<file path="src/rtl/regfile.sv">
// 32 x 32-bit register file: one write port (write-back), two combinational read ports (decode).
// Define REGFILE_BYPASS_EN to forward the write-back value to a same-cycle read of that register.
module regfile #(
   parameter int DATA_W = 32,
   parameter int ADDR_W = 5
) (
   input  logic              clk,
   input  logic              rst,
   input  logic              we,
   input  logic [ADDR_W-1:0] waddr,
   input  logic [DATA_W-1:0] wdata,
   input  logic              re1,
   input  logic [ADDR_W-1:0] raddr1,
   output logic [DATA_W-1:0] rdata1,
   input  logic              re2,
   input  logic [ADDR_W-1:0] raddr2,
   output logic [DATA_W-1:0] rdata2
);
   localparam int DEPTH = 1 << ADDR_W;

   logic [DATA_W-1:0] regs [DEPTH];
   logic              hit1;
   logic              hit2;

   // NOTE: the whole array is cleared asynchronously, so it must be built from flops rather than a RAM macro.
   always_ff @(posedge clk or negedge rst) begin
      if (!rst) begin
         for (int i = 0; i < DEPTH; i++) begin
            regs[i] <= '0;
         end
      end else if (we && (waddr != '0)) begin
         regs[waddr] <= wdata;
      end
   end

`ifdef REGFILE_BYPASS_EN
   assign hit1 = we && (waddr == raddr1);
   assign hit2 = we && (waddr == raddr2);
`else
   assign hit1 = 1'b0;
   assign hit2 = 1'b0;
`endif

   // NOTE: each output gets a default before the priority chain, so no latch can be inferred.
   always_comb begin
      rdata1 = regs[raddr1];
      if (!rst || (raddr1 == '0) || !re1) begin
         rdata1 = '0;
      end else if (hit1) begin
         rdata1 = wdata;
      end

      rdata2 = regs[raddr2];
      if (!rst || (raddr2 == '0) || !re2) begin
         rdata2 = '0;
      end else if (hit2) begin
         rdata2 = wdata;
      end
   end

endmodule

</file>
<file path="config.mk">
export PLATFORM = ihp-sg13g2
export DESIGN_NAME = regfile
export DESIGN_NICKNAME = d
export VERILOG_FILES = /design/src/rtl/regfile.sv
export SDC_FILE = /design/constraint.sdc
export NUM_CORES = 2
export LEC_CHECK = 0
export ABC_AREA = 0
export ABC_CLOCK_PERIOD_IN_PS = 3200
export BUFFER_PORTS_ARGS = -buffer_cell sg13g2_buf_4
export CORE_MARGIN = 20
export CORE_UTILIZATION = 64
export DETAILED_ROUTE_END_ITERATION = 8
export PLACE_DENSITY = 0.84
export RECOVER_POWER = 50
export SLEW_MARGIN = 40
export SYNTH_ARGS = -nofsm -noshare
export SYNTH_HDL_FRONTEND = slang
export SYNTH_SLANG_ARGS = --single-unit
</file>
<file path="constraint.sdc">
create_clock -name clk -period 3.2 [get_ports clk]
set_input_delay 0.32 -clock clk [delete_from_list [all_inputs] [get_ports clk]]
set_output_delay 0.32 -clock clk [all_outputs]
set_load 0.01 [all_outputs]
</file>
[Word-level counts from Yosys, hierarchy flattened]
Index checks and enable logic that the tools add are counted.
Word-level totals
  flip-flop bits (word level): 1024
  logic and storage cells: 62
Cells by class
  magnitude comparators: 4
  mux-type cells: 11
  bitwise operators: 3
  reductions and logical operators: 12
Operators with widths (count)
  bitwise mux 1024 bit: 1
  binary-select mux 32 bit (select 5 bit): 2
  2-to-1 mux 32 bit: 7
  demux 32 bit (select 5 bit): 1
  >= comparator 6 bit, second input constant: 3
  NOT 5 -> 6 bit: 3
  logical NOT 5 bit: 2
  < comparator 6 x 1 -> 1 bit, second input constant: 1
  nonzero test 5 bit: 1
  logical OR 1 bit: 4
  logical NOT 1 bit: 3
  logical AND 1 bit: 2

[Longest topological paths before layout]
  depth in word-level cells: 6
  gate-level depth with buffers: 11
  depth with buffers taken out: 6

[Least setup slack after synthesis]
No wires, ideal clock.
  path type: input to output
  start: input raddr1[2]
  end: output rdata1[0]
  data arrival time: 1219 ps
  path slack: 1661 ps
  cell stages on the path: 7
  buffers on the path: 3
  cells stage by stage: buf_8 -> buf_8 -> buf_4 -> mux4_1 -> a21o_1 -> a221oi_1 -> a21oi_1
On the way
  cells in the longest elaborated chain, start to end: 5
  elaborated cells on any way between the ends: 8
  those cells by class: mux (4); bitwise (1); reduce/logical (3)
RTL lines
  from (decl): RTL line 13  | input logic [ADDR_W-1:0] raddr1,
  NOT 5 -> 6 bit (not written as such): RTL line 46  | rdata1 = regs[raddr1];
  binary-select mux 32 bit (select 5 bit): RTL line 46
  2-to-1 mux 32 bit (not written as such) (2 in series): RTL line 46
  2-to-1 mux 32 bit *: RTL line 47  | if (!rst || (raddr1 == '0) || !re1) begin
  to (decl): RTL line 14  | output logic [DATA_W-1:0] rdata1,
Mark *: on every way between the ends. The rest lies on a longest branch, timed or not. The select of a mux whose other input is x is not followed.

[Worst setup path in the final report]
  start: input raddr2[0]
  end: output rdata2[11]
On the way
  cells in the longest elaborated chain, start to end: 5
  elaborated cells on any way between the ends: 8
  those cells by class: mux (4); bitwise (1); reduce/logical (3)
RTL lines
  from (decl): RTL line 16  | input logic [ADDR_W-1:0] raddr2,
  NOT 5 -> 6 bit (not written as such): RTL line 53  | rdata2 = regs[raddr2];
  binary-select mux 32 bit (select 5 bit): RTL line 53
  2-to-1 mux 32 bit (not written as such) (2 in series): RTL line 53
  2-to-1 mux 32 bit *: RTL line 54  | if (!rst || (raddr2 == '0) || !re2) begin
  to (decl): RTL line 17  | output logic [DATA_W-1:0] rdata2
Marked as above.

==> impl_metrics.csv <==
group,metric,value,unit
global_route,busiest_layer,"Metal2",
synthesis,syn_inst,3627,
layout,reg.largest.list,"regs x992",
clock_network,root_buffer,"buf_16",
sta,drv_fanout,1,
floorplanning,rows,103,
worst_setup_path,reg2reg_to,"regs[296]$_DFFE_PN0P_",
layout,largest_register_ffs,992,
sta,worst_slew_pin_slew,1.29,ns
floorplanning,pin_count,116,
synthesis,yosys_warnings,1,
synthesis,synth_compound_area_share,2.37,%
layout,nFillCells,5608,
layout,multiInputGateArea,44100,um^2
route,totalWireLength,233000,um
clock_network,cts_tree,"built",
sta,drv_slew,0,
worst_setup_path,r2r_slack,2.72,ns
min_path,hold_class,"in -> reg",
placed_design,dp_hpwl,170000,um
synthesis,ys_ff_latch,992,
worst_setup_path,crit_path_end_kind,"output port",
clock_network,clk_pin_slew,0.02,ns
synthesis,synth.area.top_cells,"dfrbpq_1, mux2_1, mux4_1",
floorplanning,die-area,189000,um^2
synthesis,synth_top_area_share,48.8,%
min_path,min-delay-start,"wdata[4]",
clock_network,postCtsSetupRepairBufs,0,
route,drt_first_pass_iters,8,
route,vias,37062,
worst_setup_path,r2r_cells,1,
synthesis,syn_nets,3679,
sta,fin_crit_sh,82.6,%
worst_setup_path,required,2.88,ns
layout,drive_gt1_share,8.62,%
synthesis,synthMuxAreaShare,39.7,%
synthesis,postSynthAreaPerCell,27.5,um^2
clock_network,cts.sinks,992,
synthesis,ys_types,32,
placed_design,placedCellCount,4009,
worst_setup_path,cp_max_fo,8,
placed_design,place_congestion,0.511,
route,drc,0,
synthesis,synth_comb_area_leader,"multiplexers",
sta,finalSetupViolCount,0,
sta,fmax,0.378,GHz
global_route,grt_pass1_vias,37097,
layout,area_growth,8.61,%
sta,hold_viol_final,0,
worst_setup_path,arrival,2.32,ns
layout,seq_area,48600,um^2
global_route,grtUsagemetal2,38.3,%
route,vias_per_cell,8.85,
status,status,"finished, violations left",
route,post_drt_wl_per_cell,55.6,um
sta,skew,0,ns
min_path,hold_depth,2,
clock_network,ctsResizeCount,0,
power,power_density,352,nW/um^2
floorplanning,n_tap_cell,0,
placed_design,place_ws,0.590,ns
global_route,metal3_usage,23.9,%
sta,layout_setup_ws,0.556,ns
floorplanning,fp.dieH,434,um
layout,largest-register,"regs",
route,ant_nets,0,
synthesis,synth_largest_area_cell,"dfrbpq_1",
clock_network,insertion_delay,0.40,ns
sta,rsz0062_at_grt,"no",
clock_network,cts_buffers,173,
route,drt_iter0_markers,3114,
global_route,antenna_found_initial,2,
synthesis,yosys.area_share.simple,2.20,%
clock_network,h-tree-depth,5,
clock_network,clk_path_buf_depth,4,
global_route,grt_pass1_wl,334000,um
global_route,use_metal4,1.31,%
floorplanning,die_x,434,um
layout,fin_util,70.5,%
synthesis,synth_xor_area_share,0,%
global_route,grt_usage,15.5,%
power,ir_worst_vdd,0.00556,V
sta,tns,0,ns
floorplanning,coreArea,153000,um^2
sta,finalCriticalPeriod,2.64,ns
synthesis,syn-cell-area,99600,um^2
layout,antenna-diode-count,0,
worst_setup_path,worstReg2RegStart,"regs[296]$_DFFE_PN0P_",
status,violations,"fanout limit",
layout,final_cell_count_no_fill,4186,
floorplanning,start_util,64.9,%
layout,nets,4236,
global_route,overflow,0,
power,p_leak,3810,nW
sta,slew_headroom,48.5,%
clock_network,cts_hold_buffers,0,
min_path,min_to,"regs[164]$_DFFE_PN0P_",
placed_design,io_buffers,115,
worst_setup_path,critPathLaunchType,"input port",
flow_run,cap_violations,0,
worst_setup_path,critPathKind,"in -> out",
synthesis,seq_area_frac_synth,48.8,%
global_route,grt_max_degree,17,
-- cell usage in the layout (no fill, tap or decap), drive strengths merged --
cell type,instances
inv,70
nand2b,13
a21o,8
dfrbpq,992
nor2b,15
nor3,21
a22oi,72
mux4,504
buf,1017
or4,2
nor4,2
nand2,88
or2,7
and3,1
o21ai,68
nand3b,3
nand3,43
nor2,58
a21oi,31
a221oi,40
mux2,1122
and2,9
-- metrics by stage --
| stage | instance area [um^2] | hold WS, ns | total power, mW |
|---|---|---|---|
| detailed placement | 100000 | 0.322 | 25.9 |
| global route | 108000 | 0.0448 | 38.8 |
| global placement | 100000 | 0.304 | 25.6 |
| CTS | 108000 | 0.0422 | 37.8 |
| floorplan | 99600 | 0.290 | 24.5 |
| finish | 108000 | 0.120 | 38.1 |
-- metal layers --
layer   share of wire (%)  wire [um]
Metal2                 49     115000
Metal5               0.26        600
Metal4                7.1      16500
Metal3                 43     101000
-- worst max-delay path, stage by stage --
cell and delay [ns]:
buf_4 0.09, buf_1 0.17, buf_1 0.21, buf_1 0.26, buf_1 0.30, buf_1 0.30, mux4_1 0.16, nand2_1 0.08
nand3_1 0.08, nand3_1 0.12, o21ai_1 0.08, buf_4 0.13
-- worst max-delay path by stage --
stage                    from               endpoint  slack (ns)
floorplan           raddr1[2]              rdata1[0]        1.66
global placement     waddr[3]  regs[183]$_DFFE_PN0P_        0.68
detailed placement  raddr2[0]             rdata2[11]        0.59
CTS                 raddr2[0]             rdata2[11]        0.60
global route        raddr2[0]             rdata2[11]        0.43
finish              raddr2[0]             rdata2[11]        0.56
-- area by class of cell --
class | count | share of cell area (%)
Sequential cell | 992 | 44.9
Multi-Input combinational cell | 2107 | 40.8
Clock buffer | 177 | 7.42
Inverter | 70 | 0.356
Timing Repair Buffer | 840 | 6.54
-- synthesized netlist by cell type --
master,n
mux2_1,1122
nor2b_1,15
buf_1,149
buf_2,67
buf_16,4
or4_1,2
nor4_2,1
a21o_1,8
nand3_1,43
inv_2,2
a22oi_1,72
nand2b_1,12
and2_1,9
dfrbpq_1,992
or2_1,7
nand2_2,1
nor2_2,4
nor3_1,19
nand2_1,87
mux4_1,504
inv_1,68
nor2_1,54
nand3b_1,3
nor3_2,2
buf_4,108
nand2b_2,1
a21oi_1,31
a221oi_1,40
buf_8,130
and3_1,1
nor4_1,1
o21ai_1,68
-- where the power goes --
group	internal, mW	switching (mW)
Clock	8.05	3.98
Combinational	2.95	1.79
Sequential	19.9	1.36
-- kinds of logic (layout without fill, tap and decap cells) --
| group | after synthesis | after routing |
|---|---|---|
| flops | 992 | 992 |
| simple gates | 262 | 262 |
| compound gates | 219 | 219 |
| buf+inv | 528 | 1087 |
| mux | 1626 | 1626 |
No activity file was read; power rests on OpenSTA's default activity.
